### config.mk
export PLATFORM = asap7
export DESIGN_NAME = pc_fetch_unit
export DESIGN_NICKNAME = d
export VERILOG_FILES = /design/src/rtl/pc_fetch_unit.sv
export SDC_FILE = /design/constraint.sdc
export NUM_CORES = 1
export LEC_CHECK = 0
export BUFFER_PORTS_ARGS = -buffer_cell BUFx2_ASAP7_75t_R
export CAP_MARGIN = 0
export CORE_AREA = 1 1 19.2 21.2
export CORNER = TC
export DETAILED_ROUTE_END_ITERATION = 8
export DIE_AREA = 0 0 20.2 22.2
export PLACE_DENSITY = 0.73
export SLEW_MARGIN = 20
export SYNTH_ARGS = -nofsm -noshare
export SYNTH_HDL_FRONTEND = slang
export SYNTH_SLANG_ARGS = --single-unit
### constraint.sdc
# times in ps, capacitances in fF
create_clock -name CLK -period 590 [get_ports CLK]
set_input_delay 118 -clock CLK [delete_from_list [all_inputs] [get_ports CLK]]
set_output_delay 118 -clock CLK [all_outputs]
set_load 3 [all_outputs]
### src/rtl/pc_fetch_unit.sv
// pc_fetch_unit -- program counter and fetch-redirect stage.
//
// Drives the fetch address to instruction memory and the branch predictor,
// follows the predictor's next-PC, and keeps an in-order queue of in-flight
// predictions. When EX resolves an instruction, the resolved next PC is checked
// against the oldest queued prediction. On a mismatch, fetch is redirected, the
// queue is flushed and a one-cycle invalidate pulse is raised.
//
// Parameters : PC_INIT (reset PC), QDEPTH (queue entries, power of two, >= 2)
// Inputs     : CLK, RST (sync, active high), ihit, stall, halt, bp_pc[31:0],
//              ex_valid, ex_next_pc[31:0]
// Outputs    : curr_pc[31:0], imemREN, update_pc[31:0], update_en, invalidate,
//              q_full, q_underflow, branch_cnt[31:0], mispredict_cnt[31:0]
// Build option: define PC_FETCH_STATS_EN to build the resolution/mispredict
//              counters. Without it, both counter outputs are tied to zero.
module pc_fetch_unit #(
   parameter logic [31:0] PC_INIT = 32'h0000_0000,
   parameter int          QDEPTH  = 4
) (
   input  logic        CLK,
   input  logic        RST,
   input  logic        ihit,
   input  logic        stall,
   input  logic        halt,
   input  logic [31:0] bp_pc,
   input  logic        ex_valid,
   input  logic [31:0] ex_next_pc,
   output logic [31:0] curr_pc,
   output logic        imemREN,
   output logic [31:0] update_pc,
   output logic        update_en,
   output logic        invalidate,
   output logic        q_full,
   output logic        q_underflow,
   output logic [31:0] branch_cnt,
   output logic [31:0] mispredict_cnt
);

   localparam int PW = $clog2(QDEPTH);
   localparam int CW = PW + 1;

   localparam logic [1:0] S_RUN   = 2'd0;
   localparam logic [1:0] S_REDIR = 2'd1;
   localparam logic [1:0] S_HALT  = 2'd2;

   logic [1:0]    state_q, state_d;
   logic          halt_q;
   logic [31:0]   pc_q, pc_d;
   // Only the predicted target is compared at resolve time, so that is all
   // each entry keeps.
   logic [31:0]   pred_q [QDEPTH];
   logic [PW-1:0] head_q, tail_q;
   logic [CW-1:0] cnt_q, cnt_d;
   logic [31:0]   upd_pc_q;
   logic          upd_en_q;
   logic          unf_q;

   logic q_empty, pop, push, mispredict, halt_seen;

   assign q_empty    = (cnt_q == '0);
   assign q_full     = (cnt_q == CW'(QDEPTH));
   assign pop        = ex_valid & ~q_empty;
   assign mispredict = pop & (pred_q[head_q] != ex_next_pc);
   // Full is acceptable when the head leaves in the same cycle.
   assign push       = (state_q == S_RUN) & ihit & ~stall & (~q_full | pop) & ~mispredict;
   assign halt_seen  = halt | halt_q;

   always_comb begin
      state_d = state_q;
      case (state_q)
         S_RUN:   if (mispredict)     state_d = S_REDIR;
                  else if (halt_seen) state_d = S_HALT;
         S_REDIR: state_d = halt_seen ? S_HALT : S_RUN;
         S_HALT:  state_d = S_HALT;
         default: state_d = S_RUN;
      endcase
   end

   // A halted fetch never moves, even when a late mispredict is detected.
   always_comb begin
      pc_d = pc_q;
      if (mispredict && state_q != S_HALT) pc_d = ex_next_pc;
      else if (push)                       pc_d = bp_pc;
   end

   always_comb begin
      cnt_d = cnt_q;
      case ({push, pop})
         2'b10:   cnt_d = cnt_q + CW'(1);
         2'b01:   cnt_d = cnt_q - CW'(1);
         default: cnt_d = cnt_q;
      endcase
   end

   always_ff @(posedge CLK) begin
      if (RST) begin
         state_q  <= S_RUN;
         halt_q   <= 1'b0;
         pc_q     <= PC_INIT;
         head_q   <= '0;
         tail_q   <= '0;
         cnt_q    <= '0;
         upd_pc_q <= '0;
         upd_en_q <= 1'b0;
         unf_q    <= 1'b0;
      end else begin
         state_q  <= state_d;
         pc_q     <= pc_d;
         upd_en_q <= pop;
         if (halt)                 halt_q   <= 1'b1;
         if (pop)                  upd_pc_q <= ex_next_pc;
         if (ex_valid && q_empty)  unf_q    <= 1'b1;
         if (mispredict) begin
            head_q <= '0;
            tail_q <= '0;
            cnt_q  <= '0;
         end else begin
            cnt_q <= cnt_d;
            if (push) tail_q <= tail_q + PW'(1);
            if (pop)  head_q <= head_q + PW'(1);
         end
      end
   end

   // Entry storage needs no reset; occupancy is tracked by cnt_q.
   always_ff @(posedge CLK) begin
      if (push) pred_q[tail_q] <= bp_pc;
   end

`ifdef PC_FETCH_STATS_EN
   logic [31:0] br_cnt_q, mp_cnt_q;

   always_ff @(posedge CLK) begin
      if (RST) begin
         br_cnt_q <= '0;
         mp_cnt_q <= '0;
      end else begin
         if (pop)        br_cnt_q <= br_cnt_q + 32'd1;
         if (mispredict) mp_cnt_q <= mp_cnt_q + 32'd1;
      end
   end

   assign branch_cnt     = br_cnt_q;
   assign mispredict_cnt = mp_cnt_q;
`else
   assign branch_cnt     = 32'd0;
   assign mispredict_cnt = 32'd0;
`endif

   assign curr_pc     = pc_q;
   assign imemREN     = (state_q == S_RUN);
   assign invalidate  = (state_q == S_REDIR);
   assign update_pc   = upd_pc_q;
   assign update_en   = upd_en_q;
   assign q_underflow = unf_q;

endmodule
==> results_dict.tcl, run 1 <==
set metrics [dict create \
    synth_seq_cells 206 \
    die-area_sq_um 448 \
    cap_violations 0 \
    switching_share_pct 34.8 \
    slew_headroom_pct 29.6 \
    drt_iter0_drc 323 \
    io_pins 203 \
    fin_crit_ps 562 \
    setup-tns-final_ps 0 \
    clock_power_share_pct 14.8 \
    finalMaxSlewViolations 0 \
    synth_area_sq_um 161 \
    yosysMostFrequentCell "INVx1" \
    power_mw 2.21 \
    die_h_um 22.2 \
    fin_util_pct 48.1 \
    synth-async-reset-ratio_pct 0 \
    globalplace.congestion 0.604 \
    internal_power_mw 1.44 \
    min-delay-start "RST" \
    synth_top_area_share_pct 37.3 \
    synth_top_area_cell "DFFHQNx1" \
    clkSinkCount 206 \
    clk_pin_slew_ps 16 \
    num_antenna_cells 0 \
    cts_resized 0 \
    p_comb_share_pct 47.8 \
    routed-wl-m3_mm 1.68 \
    cpPeakStageDelay_ps 98 \
    seq_area_frac_synth_pct 37.3 \
    initial_utilization_pct 44.4 \
    cp-end-kind "register" \
    synth_top_flop_cell "DFFHQNx1" \
    hold_viol_final 0 \
    nFillCells 1833 \
    overflow 0 \
    vias 11900 \
    peakVddDrop_mv 3.26 \
    grt_usage_pct 9.94 \
    top_layer "M7" \
    wl_m2_mm 1.44 \
    crit_type "reg -> reg" \
    synthCells 1332 \
    outcome "completed" \
    drc 0 \
    hold_end "update_en$_SDFF_PP0_" \
    first_global_vias 10700 \
    path_cells "BUFx6f -> OA211x2 -> OR3x1 -> AO211x2 -> OR5x1 -> OR5x1 -> OA21x2 -> BUFx10 -> BUFx6f -> OR4x1 -> OA21x2" \
    holdPathStages 2 \
    dp_slack_ps 48.3 \
    p_leak_nw 157 \
    htreeDepth 1 \
    numPortBuffers 138 \
    crit_fanout 55 \
    numCtsBuffers 24 \
    avgSynthCellArea_sq_um 0.121 \
    drt_pass1_iterations 6 \
    die_w_um 20.2 \
    post-cts-setup-buffers 0 \
    crit_path_start_kind "register" \
    synth_cell_types 32 \
    wl_per_cell_um 2.41 \
    cts.path.max_buffers 3 \
    max_freq_ghz 1.78 \
    setup_viol_count_final 0 \
    routed_via_density 7.55 \
    yosys-top-cells-count "INVx1, DFFHQNx1, OA21x2" \
    rsz0062_at_grt "false" \
    core-area_sq_um 363 \
    rows 74 \
    fin_ws_ps 28.4 \
    cellPowerDensity_mw_per_mm2 12700 \
    dr_wl_m4_um 534 \
    critPathArrivalTime_ps 651 \
    cts_hold_buffers 0 \
    period_share_pct 95.2 \
    area_growth_pct 8.37 \
    ys_warn_count 1 \
    reg2reg_depth 11 \
    skew_ps 7.42 \
    hold_path.class "in -> reg" \
    hpwl_mm 2.64 \
    ff2ff_setup_slack_ps 28 \
    hold_slack_ps 46.4 \
    final_nets 1489 \
    ant_nets 0 \
    timing.rr.end "pred_q[0][24]$_DFFE_PP_" \
    grt_max_degree 71 \
    tritoncts "done" \
    drive_gt1_share_pct 41.7 \
    clk_latency_ps 96 \
    drt-total-wl_mm 3.82 \
    cts-root-buf "BUFx4" \
    slowest_stage "DFFHQNx3" \
    crit_required_ps 679 \
    grt_first_pass_wirelength_mm 5.74 \
    p_switching_uw 768 \
    worst_pin_slew_ps 225 \
    synth_top_cells_by_area "DFFHQNx1, OA21x2, OR4x1" \
    pwr-share-seq_pct 37.3 \
]
==> power groups by stage <==
stage | logic [mW] | clock network, mW | registers [mW]
detailed placement | 1.05 | 0 | 0.839
global route | 1.10 | 0.343 | 0.832
floorplan | 0.912 | 0 | 0.823
CTS | 1.05 | 0.329 | 0.824
finish | 1.06 | 0.328 | 0.824
global placement | 1.04 | 0 | 0.839
==> layout make-up <==
class	instances	area [sq um]	area share [%]
Clock buffer	40	5.88	3.37
Inverter	210	9.23	5.29
Multi-Input combinational cell	744	78.1	44.8
Sequential cell	206	60.1	34.5
Tap cell	148	4.32	2.47
Tie cell	64	2.80	1.60
Timing Repair Buffer	169	14.0	8.02
==> cell usage in the layout (no fill, tap or decap), types with 3 or more instances in the layout <==
master / count
AND3x1: 19
OA211x2: 96
BUFx8: 22
BUFx2: 146
AO221x1: 6
XOR2x2: 4
OA21x2: 169
OR2x2: 35
BUFx3: 11
DFFHQNx1: 204
BUFx6f: 19
OR3x1: 38
AOI21x1: 4
AO21x1: 28
NOR2x1: 27
INVx2: 3
NOR3x2: 3
XNOR2x2: 21
OR5x1: 6
OAI21x1: 7
NAND2x1: 76
AND2x2: 44
BUFx4: 3
TIELOx1: 64
BUFx4f: 6
NOR3x1: 12
INVx1: 207
OR4x1: 135
AO211x2: 9
==> worst max-delay path: cells and delay by family, from the launching register on <==
kind,cells,cell delay [ps]
AOI/OAI and AO/OA,4,129
buffers and inverters,3,122
and+or+nand+nor,4,171
DFF,1,98
==> worst max-delay path by stage <==
| stage | start | end | cells after the start |
|---|---|---|---|
| 6_report | register | pred_q[0][24]$_DFFE_PP_ | 11 |
| 5_1_grt | register | pred_q[0][24]$_DFFE_PP_ | 12 |
| 3_3_place_gp | register | curr_pc[25]$_SDFFE_PP0P_ | 11 |
| 3_5_place_dp | register | curr_pc[25]$_SDFFE_PP0P_ | 11 |
| 2_1_floorplan | register | curr_pc[0]$_SDFFE_PP0P_ | 13 |
| 4_1_cts | register | curr_pc[15]$_SDFFE_PP0P_ | 11 |
==> flip-flops by register name (all words and copies together) (netlist names), named ones only <==
register	cells
curr_pc	32
state_q	2
cnt_q	3
halt_q	1
tail_q	2
pred_q	128
update_pc	32
head_q	2
q_underflow	1
update_en	1
==> routing by layer <==
layer / track usage [%] / vias up
M7: 0.241 / -
M6: 0 / 4
M5: 2.57 / 4
M4: 2.55 / 134
M3: 18.8 / 911
M2: 24.5 / 6347
M1: - / 4537
==> logic make-up (layout without fill, tap and decap cells) <==
family,Yosys count,in the layout,synth area share (%)
AO/OA/AOI/OAI,321,321,22.0
XOR/XNOR,25,25,2.49
buffers and inverters,381,419,14.1
flip-flops,206,206,37.3
other,1,64,0.0272
AND/OR/NAND/NOR,398,398,24.0
==> stage by stage <==
| stage | cell area, sq um | instances |
|---|---|---|
| 4_1_cts | 174 | 1581 |
| 3_5_place_dp | 169 | 1541 |
| 2_1_floorplan | 164 | 1395 |
| 3_3_place_gp | 169 | 1541 |
| 6_report | 174 | 1581 |
| 5_1_grt | 174 | 1581 |
No activity file was read; power rests on OpenSTA's default activity.
==> run 2: changes to the inputs <==
PLACE_DENSITY = default   (was 0.73)
PLACE_DENSITY_LB_ADDON = 0.12   (was default)
REMOVE_ABC_BUFFERS = 1   (was default)
==> results_dict.tcl, run 2 (synthesis results as in run 1) <==
set metrics [dict create \
    crit_type "reg -> reg" \
    numCtsBuffers 26 \
    fin_crit_ps 571 \
    cellPowerDensity_mw_per_mm2 12600 \
    drc 0 \
    max_freq_ghz 1.75 \
    finalMaxSlewViolations 0 \
    mostFrequentLayoutCells "INVx1, DFFHQNx1, OA21x2" \
    cts.path.max_buffers 3 \
    tritoncts "done" \
    largest_reg_flops 128 \
    setup-tns-final_ps 0 \
    routed_via_density 7.27 \
    drive_gt1_share_pct 41.6 \
    worst_pin_slew_ps 174 \
    crit_fanout 50 \
    final_nets 1484 \
    hold_slack_ps 39.7 \
    hold_path.class "in -> reg" \
    min-delay-start "RST" \
    io_pins 203 \
    drt_pass1_iterations 4 \
    clkSinkCount 206 \
    cts-root-buf "BUFx4" \
    cp-end-kind "register" \
    pwr-share-seq_pct 37.4 \
    area_growth_pct 7.95 \
    core-area_sq_um 363 \
    regMostFlops "pred_q" \
    num_antenna_cells 0 \
    p_switching_uw 760 \
    globalplace.congestion 0.547 \
    hold_viol_final 0 \
    crit_path_start_kind "register" \
    crit_required_ps 678 \
    cap_violations 0 \
    period_share_pct 96.8 \
    grt_max_degree 164 \
    critPathArrivalTime_ps 660 \
    internal_power_mw 1.43 \
    cts_resized 0 \
    initial_utilization_pct 44.4 \
    skew_ps 7.85 \
    post-cts-setup-buffers 0 \
    outcome "completed" \
    p_comb_share_pct 47.6 \
    overflow 0 \
    peakVddDrop_mv 3.50 \
    ant_nets 0 \
    clock_power_share_pct 15.0 \
    switching_share_pct 34.7 \
    hpwl_mm 2.25 \
    grt_first_pass_wirelength_mm 5.67 \
    fin_ws_ps 18.6 \
    grt_usage_pct 9.86 \
    drt-total-wl_mm 3.76 \
    dp_slack_ps 35.6 \
    setup_viol_count_final 0 \
    clk_pin_slew_ps 16 \
    p_leak_nw 155 \
    drt_iter0_drc 181 \
    slew_headroom_pct 45.6 \
    die_h_um 22.2 \
    rows 74 \
    numPortBuffers 138 \
    htreeDepth 1 \
    die_w_um 20.2 \
    vias 11500 \
    final_common_cell "INVx1" \
    clk_latency_ps 100 \
    die-area_sq_um 448 \
    rsz0062_at_grt "false" \
    wl_per_cell_um 2.38 \
    cts_hold_buffers 0 \
    first_global_vias 10500 \
]
run 2: changes by cell type in the layout (fill, tap and decap cells not counted), sizes merged:
cell / before / now
INV: 210 / 211
BUF: 209 / 206
run 2: area by class of cell:
| class | count | area [sq um] |
|---|---|---|
| Clock buffer | 44 | 5.88 |
| Clock inverter | 1 | 0.0729 |
| Fill cell | 1988 | 189 |
| Inverter | 210 | 9.24 |
| Multi-Input combinational cell | 744 | 78.1 |
| Sequential cell | 206 | 60.1 |
| Tap cell | 148 | 4.32 |
| Tie cell | 64 | 2.80 |
| Timing Repair Buffer | 162 | 13.2 |
run 2: final timing paths:
check	end	slack, ps	cells past startpoint
setup / recovery	curr_pc[15]$_SDFFE_PP0P_	19	11
hold / removal	update_en$_SDFF_PP0_	40	2
setup reg to reg	curr_pc[15]$_SDFFE_PP0P_	19	11
hold reg to reg	halt_q$_SDFFE_PP0P_	67	2
run 2: power groups by stage:
| stage | clock network, mW | logic (mW) | registers (mW) |
|---|---|---|---|
| 6_report | 0.328 | 1.04 | 0.819 |
| 5_1_grt | 0.348 | 1.09 | 0.828 |
| 4_1_cts | 0.333 | 1.04 | 0.820 |
| 3_5_place_dp | 0 | 1.04 | 0.835 |
| 3_3_place_gp | 0 | 1.03 | 0.836 |
| 2_1_floorplan | 0 | 0.839 | 0.840 |
run 2: metal layers:
layer	global-route usage (%)	wire (um)
M4	2.71	346
M7	0	0
M2	23.8	1580
M5	2.48	133
M3	19.1	1700
M6	0	0
run 2: metrics by stage:
step                instances  util [%]  area [sq um]  power [mW]
finish                   1579      47.9           174        2.19
global route             1579      47.9           174        2.27
CTS                      1577      47.8           173        2.20
detailed placement       1532      46.2           167        1.87
global placement         1532      46.2           167        1.87
floorplan                1224         -           150        1.68
run 2: worst max-delay path, stage by stage, from the launching register on:
cell and delay, ps:
DFFHQNx3 76, BUFx6f 39, OA211x2 53, OR3x1 31, AO211x2 26, OR5x1 48, OR5x1 56, OA21x2 55
BUFx6f 43, BUFx6f 34, OR3x1 34, OA211x2 36
==> run 3: changes to the inputs <==
clock period = 554 ps   (was 590 ps; I/O delays follow)
==> results_dict.tcl, run 3 (synthesis results as in run 1) <==
set metrics [dict create \
    ff2ff_setup_slack_ps 11 \
    grt_first_pass_wirelength_mm 5.72 \
    largest_reg_flops 128 \
    cts-root-buf "BUFx4" \
    reg2reg_depth 11 \
    drt-total-wl_mm 3.80 \
    grt_max_degree 67 \
    hold_end "update_en$_SDFF_PP0_" \
    mostFrequentLayoutCells "INVx1, DFFHQNx1, OA21x2" \
    grt_usage_pct 9.93 \
    timing.rr.end "curr_pc[29]$_SDFFE_PP0P_" \
    die_h_um 22.2 \
    final_common_cell "INVx1" \
    peakVddDrop_mv 3.84 \
    rows 74 \
    outcome "completed" \
    numPortBuffers 138 \
    placed_cells 1547 \
    path_common_cell "OR4x1" \
    setup_viol_count_final 0 \
    p_leak_nw 160 \
    drive_gt1_share_pct 42.5 \
    routed_via_density 7.31 \
    clkSinkCount 206 \
    regMostFlops "pred_q" \
    finalMaxSlewViolations 0 \
    drt_iter0_drc 283 \
    crit_path_start_kind "register" \
    drt_pass1_iterations 5 \
    path_cells "BUFx3 -> AND2x2 -> AO21x1 -> AND3x1 -> OR4x1 -> OR5x1 -> OR4x1 -> OA21x2 -> BUFx6f -> OR3x1 -> OA211x2" \
    max_freq_ghz 1.84 \
    cts.path.max_buffers 3 \
    io_pins 203 \
    cap_violations 0 \
    hold_slack_ps 35.2 \
    hpwl_mm 2.41 \
    final_cells 1600 \
    period_share_pct 98.1 \
    die_w_um 20.2 \
    num_antenna_cells 0 \
    fin_area_sq_um 177 \
    fin_crit_ps 543 \
    ant_nets 0 \
    cp-end-kind "register" \
    vias 11700 \
    critPathArrivalTime_ps 636 \
    wl_per_cell_um 2.37 \
    tritoncts "done" \
    skew_ps 7.73 \
    clk_pin_slew_ps 16 \
    worst_pin_slew_ps 153 \
    crit_fanout 45 \
    cellPowerDensity_mw_per_mm2 13600 \
    first_global_vias 10600 \
    slew_headroom_pct 52.2 \
    min-delay-start "RST" \
    holdPathStages 2 \
    cpPeakStageDelay_ps 83 \
    globalplace.congestion 0.547 \
    rsz0062_at_grt "false" \
    numCtsBuffers 26 \
    slowest_stage "DFFHQNx3" \
    fin_util_pct 48.7 \
    area_growth_pct 9.77 \
    clk_latency_ps 100 \
    crit_required_ps 647 \
    dpl_cell_area_sq_um 169 \
    cts_hold_buffers 0 \
    core-area_sq_um 363 \
    initial_utilization_pct 44.4 \
    die-area_sq_um 448 \
    htreeDepth 1 \
    hold_path.class "in -> reg" \
    crit_type "reg -> reg" \
    overflow 0 \
    final_nets 1502 \
    drc 0 \
    hold_viol_final 0 \
]
-- run 3: cell types whose count changed in the layout (fill, tap and decap cells not counted), sizes merged --
cell / delta
INV: -1
BUF: +22
-- run 3: worst max path at each step --
stage | start | depth (start not counted) | endpoint
6_report | register | 11 | curr_pc[29]$_SDFFE_PP0P_
5_1_grt | register | 11 | curr_pc[19]$_SDFFE_PP0P_
4_1_cts | register | 11 | curr_pc[24]$_SDFFE_PP0P_
3_5_place_dp | register | 11 | curr_pc[0]$_SDFFE_PP0P_
3_3_place_gp | register | 11 | curr_pc[14]$_SDFFE_PP0P_
2_1_floorplan | register | 9 | pred_q[1][0]$_DFFE_PP_
-- run 3: what timing repair did --
action	CTS	global route
resized for setup	0	1
endpoints found under the setup margin	0	31
hold endpoints to repair	0	0
setup buffers	0	3
-- run 3: routing by layer --
| layer | track usage [%] | wire length [um] | up-vias | share of wire (%) |
|---|---|---|---|---|
| M5 | 2.40 | 126 | 0 | 3.3 |
| M2 | 24.2 | 1600 | 6395 | 42 |
| M7 | 0 | 0 | - | 0 |
| M1 | - | - | 4569 | - |
| M6 | 0 | 0 | 0 | 0 |
| M4 | 2.78 | 354 | 120 | 9.3 |
| M3 | 19.1 | 1720 | 613 | 45 |
-- run 3: critical path: cells and delay by family (launching register included) --
family,cells,cell delay [ps]
AOI/OAI and AO/OA,3,119
DFF,1,83
and+or+nand+nor,6,227
buffers and inverters,2,87
-- run 3: final cells by class --
cell class	count	area, sq um
clock buffers	48	7.01
fillers	2023	186
inverters	210	9.24
multi-input cells	744	78.1
flip-flops and latches	206	60.1
well taps	148	4.32
tie cells	64	2.80
repair buffers	180	15.1
-- run 3: where the power goes --
part / leakage (nW) / internal [mW] / switching, mW / total, mW
clock: 9.19 / 0.232 / 0.166 / 0.398
combinational: 105 / 0.568 / 0.558 / 1.13
sequential: 46.3 / 0.775 / 0.0988 / 0.874
-- run 3: metrics by stage --
stage / total power [mW] / worst slack, ps / setup TNS [ps]
3_5_place_dp: 2.01 / 9.11 / 0
4_1_cts: 2.40 / 7.09 / 0
2_1_floorplan: 1.79 / -594 / -90873
3_3_place_gp: 2.01 / 13.5 / 0
5_1_grt: 2.48 / 0.301 / 0
6_report: 2.40 / 10.6 / 0
